$ cat config.mk
export PLATFORM = asap7
export DESIGN_NAME = result_reader
export DESIGN_NICKNAME = d
export VERILOG_FILES = /design/src/rtl/result_reader_pkg.sv /design/src/rtl/result_reader_counter.sv /design/src/rtl/result_reader.sv
export SDC_FILE = /design/constraint.sdc
export NUM_CORES = 1
export LEC_CHECK = 0
export BUFFER_PORTS_ARGS = -buffer_cell BUFx2_ASAP7_75t_R
export CORE_UTILIZATION = 25
export CORNER = WC
export DETAILED_ROUTE_END_ITERATION = 6
export GPL_TIMING_DRIVEN = 1
export PLACE_DENSITY = 0.56
export SLEW_MARGIN = 10
export SYNTH_ARGS = -nofsm -noshare
export SYNTH_HDL_FRONTEND = slang
export SYNTH_SLANG_ARGS = --single-unit
$ cat constraint.sdc
# times in ps, capacitances in fF
create_clock -name clk -period 1225 [get_ports clk]
set_input_delay 122.5 -clock clk [delete_from_list [all_inputs] [get_ports clk]]
set_output_delay 122.5 -clock clk [all_outputs]
set_load 0.5 [all_outputs]
$ cat src/rtl/result_reader_pkg.sv
// Types and constants shared by the detection result reader and the result writer.
package result_reader_pkg;

    typedef enum logic [1:0] {
        FETCH   = 2'd0,
        CAPTURE = 2'd1,
        SCAN    = 2'd2
    } state_t;

    localparam logic [1:0] WORD_X    = 2'd0;
    localparam logic [1:0] WORD_Y    = 2'd1;
    localparam logic [1:0] WORD_CAND = 2'd2;
    localparam int         NUM_VARIABLE = 3;

    localparam int DEF_DATA_WIDTH_12 = 12;
    localparam int DEF_NUM_RESIZE    = 5;
    localparam int DEF_SCALE_WIDTH   = 3;
    localparam int DEF_DATA_WIDTH_16 = 16;

endpackage

$ cat src/rtl/result_reader_counter.sv
// Plain enable counter; callers add any saturation guard on the enable.
module result_reader_counter #(
    parameter int WIDTH = 16
) (
    input  logic             clk,
    input  logic             reset,
    input  logic             en,
    output logic [WIDTH-1:0] count
);

    always_ff @(posedge clk) begin
        if (reset) begin
            count <= '0;
        end else if (en) begin
            count <= count + 1'b1;
        end
    end

endmodule

$ cat src/rtl/result_reader.sv
// Drains three-word detection records from the result FIFO and expands each
// candidate bitmask into one valid/ready event per set bit, lowest scale first.
module result_reader
    import result_reader_pkg::*;
#(
    parameter int DATA_WIDTH_12 = DEF_DATA_WIDTH_12,
    parameter int NUM_RESIZE    = DEF_NUM_RESIZE,
    parameter int SCALE_WIDTH   = DEF_SCALE_WIDTH,
    parameter int DATA_WIDTH_16 = DEF_DATA_WIDTH_16
) (
    input  logic                     clk,
    input  logic                     reset,
    input  logic [DATA_WIDTH_12-1:0] fifo_data,
    input  logic                     fifo_empty,
    output logic                     o_read_result,
    output logic                     o_valid,
    input  logic                     i_ready,
    output logic [DATA_WIDTH_12-1:0] o_x,
    output logic [DATA_WIDTH_12-1:0] o_y,
    output logic [SCALE_WIDTH-1:0]   o_scale,
    output logic [DATA_WIDTH_16-1:0] o_record_count,
    output logic                     o_busy
);

    localparam logic [1:0] WORD_LAST = 2'(NUM_VARIABLE - 1);

    state_t                   state;
    logic [1:0]               w;
    logic [SCALE_WIDTH-1:0]   k;
    logic [DATA_WIDTH_12-1:0] x_reg;
    logic [DATA_WIDTH_12-1:0] y_reg;
    logic [NUM_RESIZE-1:0]    cand_reg;
    logic [DATA_WIDTH_16-1:0] record_count;

    logic last_word;
    logic last_scale;
    logic cur_bit;
    logic advance;
    logic count_en;

    assign last_word  = (w == WORD_LAST);
    assign last_scale = (k == SCALE_WIDTH'(NUM_RESIZE - 1));
    assign cur_bit    = cand_reg[k];

    // Reset gates the read so no FIFO word is popped and then thrown away.
    assign o_read_result = !reset && (state == FETCH) && !fifo_empty;
    assign o_valid       = (state == SCAN) && cur_bit;
    assign advance       = (state == SCAN) && (!cur_bit || i_ready);
    assign count_en      = (state == CAPTURE) && last_word && (record_count != '1);

    assign o_x            = x_reg;
    assign o_y            = y_reg;
    assign o_scale        = k;
    assign o_record_count = record_count;
    assign o_busy         = !((state == FETCH) && (w == WORD_X));

    always_ff @(posedge clk) begin
        if (reset) begin
            state    <= FETCH;
            w        <= WORD_X;
            k        <= '0;
            x_reg    <= '0;
            y_reg    <= '0;
            cand_reg <= '0;
        end else begin
            case (state)
                FETCH: begin
                    if (o_read_result) begin
                        state <= CAPTURE;
                    end
                end
                CAPTURE: begin
                    case (w)
                        WORD_X:  x_reg    <= fifo_data;
                        WORD_Y:  y_reg    <= fifo_data;
                        default: cand_reg <= fifo_data[NUM_RESIZE-1:0];
                    endcase
                    if (last_word) begin
                        w     <= WORD_X;
                        k     <= '0;
                        state <= SCAN;
                    end else begin
                        w     <= w + 2'd1;
                        state <= FETCH;
                    end
                end
                SCAN: begin
                    if (advance) begin
                        if (last_scale) begin
                            k     <= '0;
                            state <= FETCH;
                        end else begin
                            k <= k + 1'b1;
                        end
                    end
                end
                default: state <= FETCH;
            endcase
        end
    end

    result_reader_counter #(
        .WIDTH (DATA_WIDTH_16)
    ) u_record_counter (
        .clk   (clk),
        .reset (reset),
        .en    (count_en),
        .count (record_count)
    );

endmodule

### After elaboration in Yosys (flattened, before gate mapping)

Index checks and enable logic that the tools add are counted.
Widths: inputs -> output; s select.

* add/sub/neg operators: 3
* order comparisons: 1
* eq/ne operators: 10
* multiplexer cells: 12
* bitwise operators: 1
* reduce and logical (&&, ||, !) cells: 21

Operator list (count)
* $add 16x1->16 const B: 1
* $ne 16x16->1 const B: 1
* $mux 2: 5
* $mux 3: 3
* $ne 2x2->1 const B: 4
* $logic_and 1x1->1: 7
* $pmux 2 s3: 1
* $pmux 3 s2: 1
* $reduce_and 2->1: 3
* $reduce_and 3->1: 2
* $eq 2x1->1 const B: 2
* $eq 2x2->1 const B: 2
* $logic_not 1->1: 4
* $logic_not 2->1: 2
* $lt 3x4->1 const B: 1
* $add 3x1->3 const B: 1
* $bmux 1 s3: 1
* $eq 3x3->1 const B: 1
* $add 2x1->2 const B: 1
* $reduce_bool 2->1: 1
* $reduce_or 2->1: 1
* $logic_or 1x1->1: 1
* $mux 1: 1
* $not 1->1: 1

* register bits: 52
* input bits: 16
* output and inout port bits: 46
* word-level logic and storage cells: 55

### Logic depth before layout (Yosys ltp)

Gate-level depths: netlist of run 1.

* depth in word-level cells: 7
* depth in mapped cells: 8
* mapped depth without buffers: 6

### By module

A second synthesis of run 1 with hierarchy kept.

* cells, all modules: 318
* area, all modules: 38.637 µm²

Modules (own cells, without submodules)
* result_reader: instances 1, cells each 222, area each 26.608 µm², sequential area each 10.498 µm²
* result_reader_counter: instances 1, cells each 96, area each 12.028 µm², sequential area each 4.666 µm²

### Worst setup path before layout of run 1

OpenSTA, ideal clock, no wires.

* kind: reg2reg
* start: register u_record_counter.count[2]
* end: register u_record_counter.count[14]
* setup time: 29.1 ps
* arrival: 454.8 ps
* data required time: 1195.9 ps
* setup slack: 741.1 ps
* stages on the path, launching flop included: 7
* buffers on the path: 0
* clock period less this slack: 483.9 ps
* cells stage by stage: DFFHQNx1 -> OR5x1 -> OR5x1 -> OR5x1 -> OR3x1 -> NAND2x1 -> AND3x2

* cells in the longest elaborated chain, start to end: 2
* elaborated cells between the ends (all ways): 3
* those cells by class: 1 x add/sub; 1 x eq/ne; 1 x reduce/logical

Ends and longest elaborated chain
* start, declared: line result_reader_counter.sv:8 `output logic [WIDTH-1:0] count`
* start signal, assigned: line result_reader_counter.sv:15 `count <= count + 1'b1;`
* parallel branches: the longest is 2 deep, another holds $add 16x1->16

Parallel ways; which one is timed is not known.
A chain may end at the register's enable or synchronous reset.

### Final worst setup path of run 1

* start: register k[0] (netlist: o_scale[0])
* end: output o_valid

* cells in the longest elaborated chain, start to end: 3

Ends and longest elaborated chain
* start, declared: line result_reader.sv:29 `logic [SCALE_WIDTH-1:0] k;`
* start signal, assigned: line result_reader.sv:93 `k <= k + 1'b1;`
* $bmux 1 s3: line result_reader.sv:43 `assign cur_bit = cand_reg[k];`
* $mux 1 (not written as such): line result_reader.sv:43
* $logic_and 1x1->1: line result_reader.sv:47 `assign o_valid = (state == SCAN) && cur_bit;`
* end, declared: line result_reader.sv:16 `output logic o_valid,`

Every way passes these cells. The select of a mux whose other input is x is not followed.

==> qor.txt, run 1 <==
Seq cells post-synth -> 52
largest area contributor in the netlist -> DFFHQNx1
largest register by flop count -> u_record_counter.count
fin. max-slew vios -> 0
Layout area overhead -> 14.6%
CTS tree -> done
hold path cells -> 3
RePlAce Congestion -> 0.526
clock power share -> 0.404
cts bufs inserted -> 5
ANT nets after route -> 0
Leak -> 571 nW
first-pass GRT wire length -> 1090 µm
syn_area_per_cell -> 0.119 µm²
Pre-antenna DRT Iters -> 3
sequential cell area fraction in the yosys report -> 0.416
Reg clk slew, reported paths -> 45 ps
Die H -> 14.1 µm
Setup crit start kind -> flip-flop
share of layout cells above drive strength 1 -> 0.380
Critical Path AT -> 444 ps
switching power total -> 17.1 µW
max FFs per register -> 16
CTS root buffer -> BUFx4
period utilization -> 0.463
RSZ-0062 raised after global routing -> no
IO Port Bufs -> 61
cell internal pwr -> 63.9 µW
CP peak stage delay -> 120 ps
post-CTS sizing -> 0
clk sinks -> 52
Setup Total Neg Slack -> 0 ps
VDD IR max -> 0.000516 V
Tightest Pin Transition -> 213 ps
Synth Warn # -> 1
Final Power -> 81.6 µW
cell breakdown of the critical path -> INVx1, NAND2x1, AO33x2, OA21x2, BUFx2
filler cell count -> 688
Final Hold Viols -> 0
status -> completed
Setup crit end kind -> output pin
# DRC -> 0
Overflow after GRT -> 0
critical path type -> flip-flop to output pin
area of the mapped netlist -> 36.5 µm²
Clock Skews -> 5.60 ps
register area -> 15.2 µm²
syn_nets -> 323
commonest non-fill, non-tap cell in the layout -> BUFx2
Reg power frac -> 0.513
Routed WL -> 698 µm
cell row count -> 44
setup bufs post-CTS -> 0
Sw Share -> 0.209
f_max -> 1760 MHz
combinational share of power -> 0.083
Area contributors post-synth -> DFFHQNx1, NAND2x1, OA211x2, BUFx2, INVx1
# diodes -> 0
vias in the first global route -> 2301
GRT Total Usage -> 0.0434
routed vias/inst -> 5.78
Starting Density -> 0.255
Worst-Skew Late Latency -> 86 ps
footprint of the multi-input gates -> 15.6 µm²
synthesized instance count -> 307
fin nets -> 347
share of the synthesized area in the top cell type -> 0.416
FF-to-FF path depth -> 6
type of the most critical hold path -> input port to flip-flop
total core area -> 143 µm²
hold buffers post-CTS -> 0
number of endpoints failing setup at the final stage -> 0
I/O pin count -> 62
Period minus WS final -> 567 ps
largest net degree at the start of global routing -> 48
Worst path slowest cell -> DFFHQNx1
drt wl/cell -> 1.66 µm
HPWL after DPL -> 522 µm
most frequent cells in the layout -> BUFx2, INVx1, DFFHQNx1, NAND2x1, OA211x2
crit-path max FO -> 7
CTS H-tree depth -> 2
initial DRC count -> 63
Die Wd -> 14.1 µm
max-cap viol count -> 0
Die Footprint -> 198 µm²
via count -> 2428
CP Data Required Time -> 1103 ps
Slew HR -> 0.333
CTS Buffer Depth -> 2
post-synth cell types -> 25
power density cells -> 1950 nW/µm²
==> power by group through the flow <==
stage | Clock [mW] | Combinational (mW) | Sequential [mW]
detailed placement | 0 | 0.00689 | 0.0436
finish | 0.0330 | 0.00677 | 0.0418
global route | 0.0345 | 0.00725 | 0.0419
CTS | 0.0335 | 0.00691 | 0.0418
floorplan | 0 | 0.00567 | 0.0434
global placement | 0 | 0.00684 | 0.0436
==> Yosys cell counts <==
library cell,count
AND3x2,2
INVx1,53
XNOR2x1,2
OR5x1,7
AND2x2,9
BUFx2,46
XNOR2x2,1
OA21x2,5
AOI21x1,2
DFFHQNx1,52
AO32x1,1
AND4x1,5
OAI21x1,2
AO33x2,1
AND3x1,12
AO21x1,5
OR2x2,6
OA211x2,30
NOR3x1,1
AOI211x1,1
OR4x1,7
OR3x1,4
NOR2x1,7
AND5x1,1
NAND2x1,45
==> layout make-up <==
| type | count | area share |
|---|---|---|
| multi-input combinational | 156 | 0.374 |
| clock buffer | 8 | 0.0359 |
| tap | 88 | 0.0614 |
| inverter | 53 | 0.0558 |
| timing repair buffer | 63 | 0.110 |
| sequential | 52 | 0.363 |
==> worst paths after layout <==
check	startpoint	endpoint	slack (ps)
worst max-delay path	o_scale[0]$_SDFFE_PP0P_	o_valid	658
worst min-delay path	fifo_empty	state[0]$_SDFFE_PP0P_	68
worst max register to register	u_record_counter.count[2]$_SDFFE_PP0P_	u_record_counter.count[14]$_SDFFE_PP0P_	718
worst min register to register	u_record_counter.count[0]$_SDFFE_PP0P_	u_record_counter.count[0]$_SDFFE_PP0P_	105
==> per-layer routing <==
layer	wire, µm	part of all wire	global-route usage
M7	0	0	0
M3	306	0.44	0.0792
M6	0	0	0
M4	62	0.089	0.0229
M5	21	0.030	0.0108
M2	308	0.44	0.0999
==> worst max-delay path: cells and delay by family, from the launching register on <==
family | cells | cell delay, ps
AO/OA/AOI/OAI | 2 | 112
buffers and inverters | 2 | 101
flip-flops | 1 | 120
AND/OR/NAND/NOR | 1 | 23
==> stage by stage <==
| stage | instances | hold slack [ps] | utilization | cell area, µm² | setup WS, ps |
|---|---|---|---|---|---|
| floorplan | 307 | 94.8 | - | 36.5 | 741 |
| global placement | 412 | 104 | 0.282 | 40.3 | 717 |
| detailed placement | 412 | 105 | 0.282 | 40.3 | 714 |
| CTS | 420 | 66.3 | 0.292 | 41.8 | 659 |
| global route | 420 | 65.2 | 0.292 | 41.8 | 643 |
| finish | 420 | 67.6 | 0.292 | 41.8 | 658 |
==> logic make-up after synthesis <==
group | synth area share
DFF | 0.416
AOI/OAI and AO/OA | 0.147
buffers and inverters | 0.155
xor gates and xnor gates | 0.0140
and+or+nand+nor | 0.268
(Power assumes the default switching activity.)
==> run 2: changes to the inputs <==
- ABC_AREA: not set -> 1
- PLACE_DENSITY: 0.56 -> 0.55
- clock period: 1225 -> 590 ps (I/O delays scaled with it)
==> qor.txt, run 2 <==
status -> completed
Clock Skews -> 8.51 ps (+2.91 ps)
most frequent cells in the layout -> BUFx2, INVx1, OA21x2, DFFHQNx1, NOR2x1
area of the mapped netlist -> 39.8 µm² (+9.2%)
crit-path max FO -> 5 (-2)
IO Port Bufs -> 61 (unchanged)
worst hold margin -> 8.14 ps (-59.5 ps)
Routed WL -> 814 µm (+17%)
power density cells -> 3300 nW/µm² (+69%)
Overflow after GRT -> 0 (unchanged)
Die Wd -> 14.6 µm (+3.9%)
routed vias/inst -> 5.94 (+2.7%)
Layout area overhead -> 19.2%
GR Util M4 -> 0.0292 (+0.00635)
ANT nets after route -> 0 (unchanged)
vias in the first global route -> 2721 (+18%)
Synth top cells by count -> INVx1, OA21x2, DFFHQNx1, NOR2x1, AOI21x1
post-synth cell types -> 25 (unchanged)
Seq cells post-synth -> 52 (unchanged)
# DRC -> 0 (unchanged)
Period minus WS final -> 458 ps
Die Footprint -> 214 µm² (+7.9%)
max-cap viol count -> 0 (unchanged)
Setup crit end kind -> output pin
Critical Path AT -> 399 ps (-45 ps)
Die H -> 14.6 µm (+3.9%)
drt wl/cell -> 1.68 µm (+0.99%)
Area contributors post-synth -> DFFHQNx1, OA21x2, AOI21x1, OAI21x1, NOR2x1
share of the synthesized area in the top cell type -> 0.381 (-0.0351)
clk sinks -> 52 (unchanged)
syn_area_per_cell -> 0.122 µm² (+2.9%)
Final Hold Viols -> 0 (unchanged)
Leak -> 643 nW (+13%)
Synth Warn # -> 1 (unchanged)
via count -> 2880 (+19%)
max FFs per register -> 16 (unchanged)
RePlAce Congestion -> 0.549 (+4.5%)
first-pass GRT wire length -> 1310 µm (+20%)
I/O pin count -> 62 (unchanged)
CTS Buffer Depth -> 2 (unchanged)
largest net degree at the start of global routing -> 32 (-33%)
Pre-antenna DRT Iters -> 2 (-1)
period utilization -> 0.777
CTS root buffer -> BUFx4
Slew HR -> 0.471 (+0.138)
# diodes -> 0 (unchanged)
VDD IR max -> 0.000888 V (+72%)
type of the most critical hold path -> input port to flip-flop
sequential cell area fraction in the yosys report -> 0.381 (-0.0351)
post-route cell area -> 47.5 µm² (+14%)
HPWL after DPL -> 615 µm (+18%)
number of endpoints failing setup at the final stage -> 0 (unchanged)
Util after Layout -> 0.304 (+0.0117)
syn_nets -> 342 (+5.9%)
GRT Total Usage -> 0.0478 (+0.00441)
Reg clk slew, reported paths -> 51 ps (+6 ps)
total core area -> 156 µm² (+9.2%)
Global Route M2 Usage -> 0.108 (+0.00820)
largest area contributor in the netlist -> DFFHQNx1
Worst-Skew Late Latency -> 89 ps (+4 ps)
initial DRC count -> 77 (+22%)
largest register by flop count -> u_record_counter.count
Starting Density -> 0.255 (about the same)
share of layout cells above drive strength 1 -> 0.407 (+0.0276)
most frequent cell after synthesis -> INVx1
CP Data Required Time -> 531 ps (-572 ps)
synthesized instance count -> 326 (+6.2%)
RSZ-0062 raised after global routing -> no
CTS tree -> done
fin nets -> 408 (+18%)
Setup crit start kind -> flip-flop
GR Util M3 -> 0.0861 (+0.00691)
f_max -> 2180 MHz
placed instance area -> 45.8 µm² (+14%)
most used flip-flop cell after synthesis -> DFFHQNx1
CTS H-tree depth -> 2 (unchanged)
cts bufs inserted -> 5 (unchanged)
critical path type -> flip-flop to output pin
Setup Total Neg Slack -> 0 ps (unchanged)
commonest non-fill, non-tap cell in the layout -> BUFx2
cell row count -> 46 (+4.5%)
fin. max-slew vios -> 0 (unchanged)
GR peak layer -> M2
fraction of registers with async set/reset -> 0 (unchanged)
Tightest Pin Transition -> 169 ps (-44.1 ps)
==> run 2: cell count changes after synthesis, moves of 7 or more <==
cell     before  now
BUFx2        46   13
OA211x2      30    1
OA21x2        5   53
OR4x1         7    0
AOI21x1       2   26
OR5x1         7    0
NAND2x1      45   16
OAI21x1       2   22
NOR2x1        7   29
==> run 2: where the power goes <==
group | total, mW | internal [mW] | switching [mW]
Clock | 0.0486 | 0.0196 | 0.0290
Sequential | 0.0869 | 0.0855 | 0.00119
Combinational | 0.0211 | 0.0104 | 0.0102
Total | 0.157 | 0.116 | 0.0404
==> run 2: layer usage <==
layer	vias to the layer above	share of wire	wire length, µm
M1	1172	-	-
M2	1536	0.43	349
M3	145	0.44	355
M4	27	0.11	90
M5	0	0.023	19
M6	0	0	0
M7	-	0	0
==> run 2: path summary, 6_finish.rpt <==
check	slack, ps	to	start	depth (start not counted)
worst min register to register	79	u_record_counter.count[15]$_SDFFE_PP0P_	u_record_counter.count[15]$_SDFFE_PP0P_	1
worst min-delay path	8	o_x[4]$_SDFFE_PP0P_	fifo_data[4]	2
worst max register to register	141	u_record_counter.count[10]$_SDFFE_PP0P_	u_record_counter.count[8]$_SDFFE_PP0P_	7
worst max-delay path	132	o_valid	o_scale[0]$_SDFFE_PP0P_	6
==> run 2: final cells by class <==
type / count / area, µm²
inverters: 60 / 2.77
clock inverters: 2 / 0.219
fillers: 730 / 109
well taps: 92 / 2.68
repair buffers: 75 / 5.48
clock buffers: 6 / 0.714
multi-input cells: 198 / 20.5
flip-flops and latches: 52 / 15.2
==> run 2: through the flow <==
step                      setup WS [ps]  total power [mW]  std cells
after CTS                           130             0.157        475
after detailed placement            146             0.111        466
final                               132             0.157        485
after global placement              155             0.111        466
after global routing                112             0.162        485
after floorplan                     185             0.105        326
==> run 2: critical path: stages (launching register included) <==
cell	delay, ps
DFFHQNx1	118
INVx2	43
NOR2x1	24
NOR2x1	22
OAI21x1	32
AND2x2	44
BUFx2	29
==> run 2: what timing repair did <==
action,4_1_cts,5_1_grt
setup buffers,0,0
hold buffers,1,10
endpoints found under the hold margin,2,19
resized for setup,0,0
==> run 2: cells by family (layout without fill, tap and decap cells) <==
family / count (synthesis) / count (layout) / synth area share
compound gates: 112 / 112 / 0.301
simple gates: 81 / 81 / 0.192
buf+inv: 76 / 143 / 0.106
flops: 52 / 52 / 0.381
xor+xnor: 5 / 5 / 0.0201
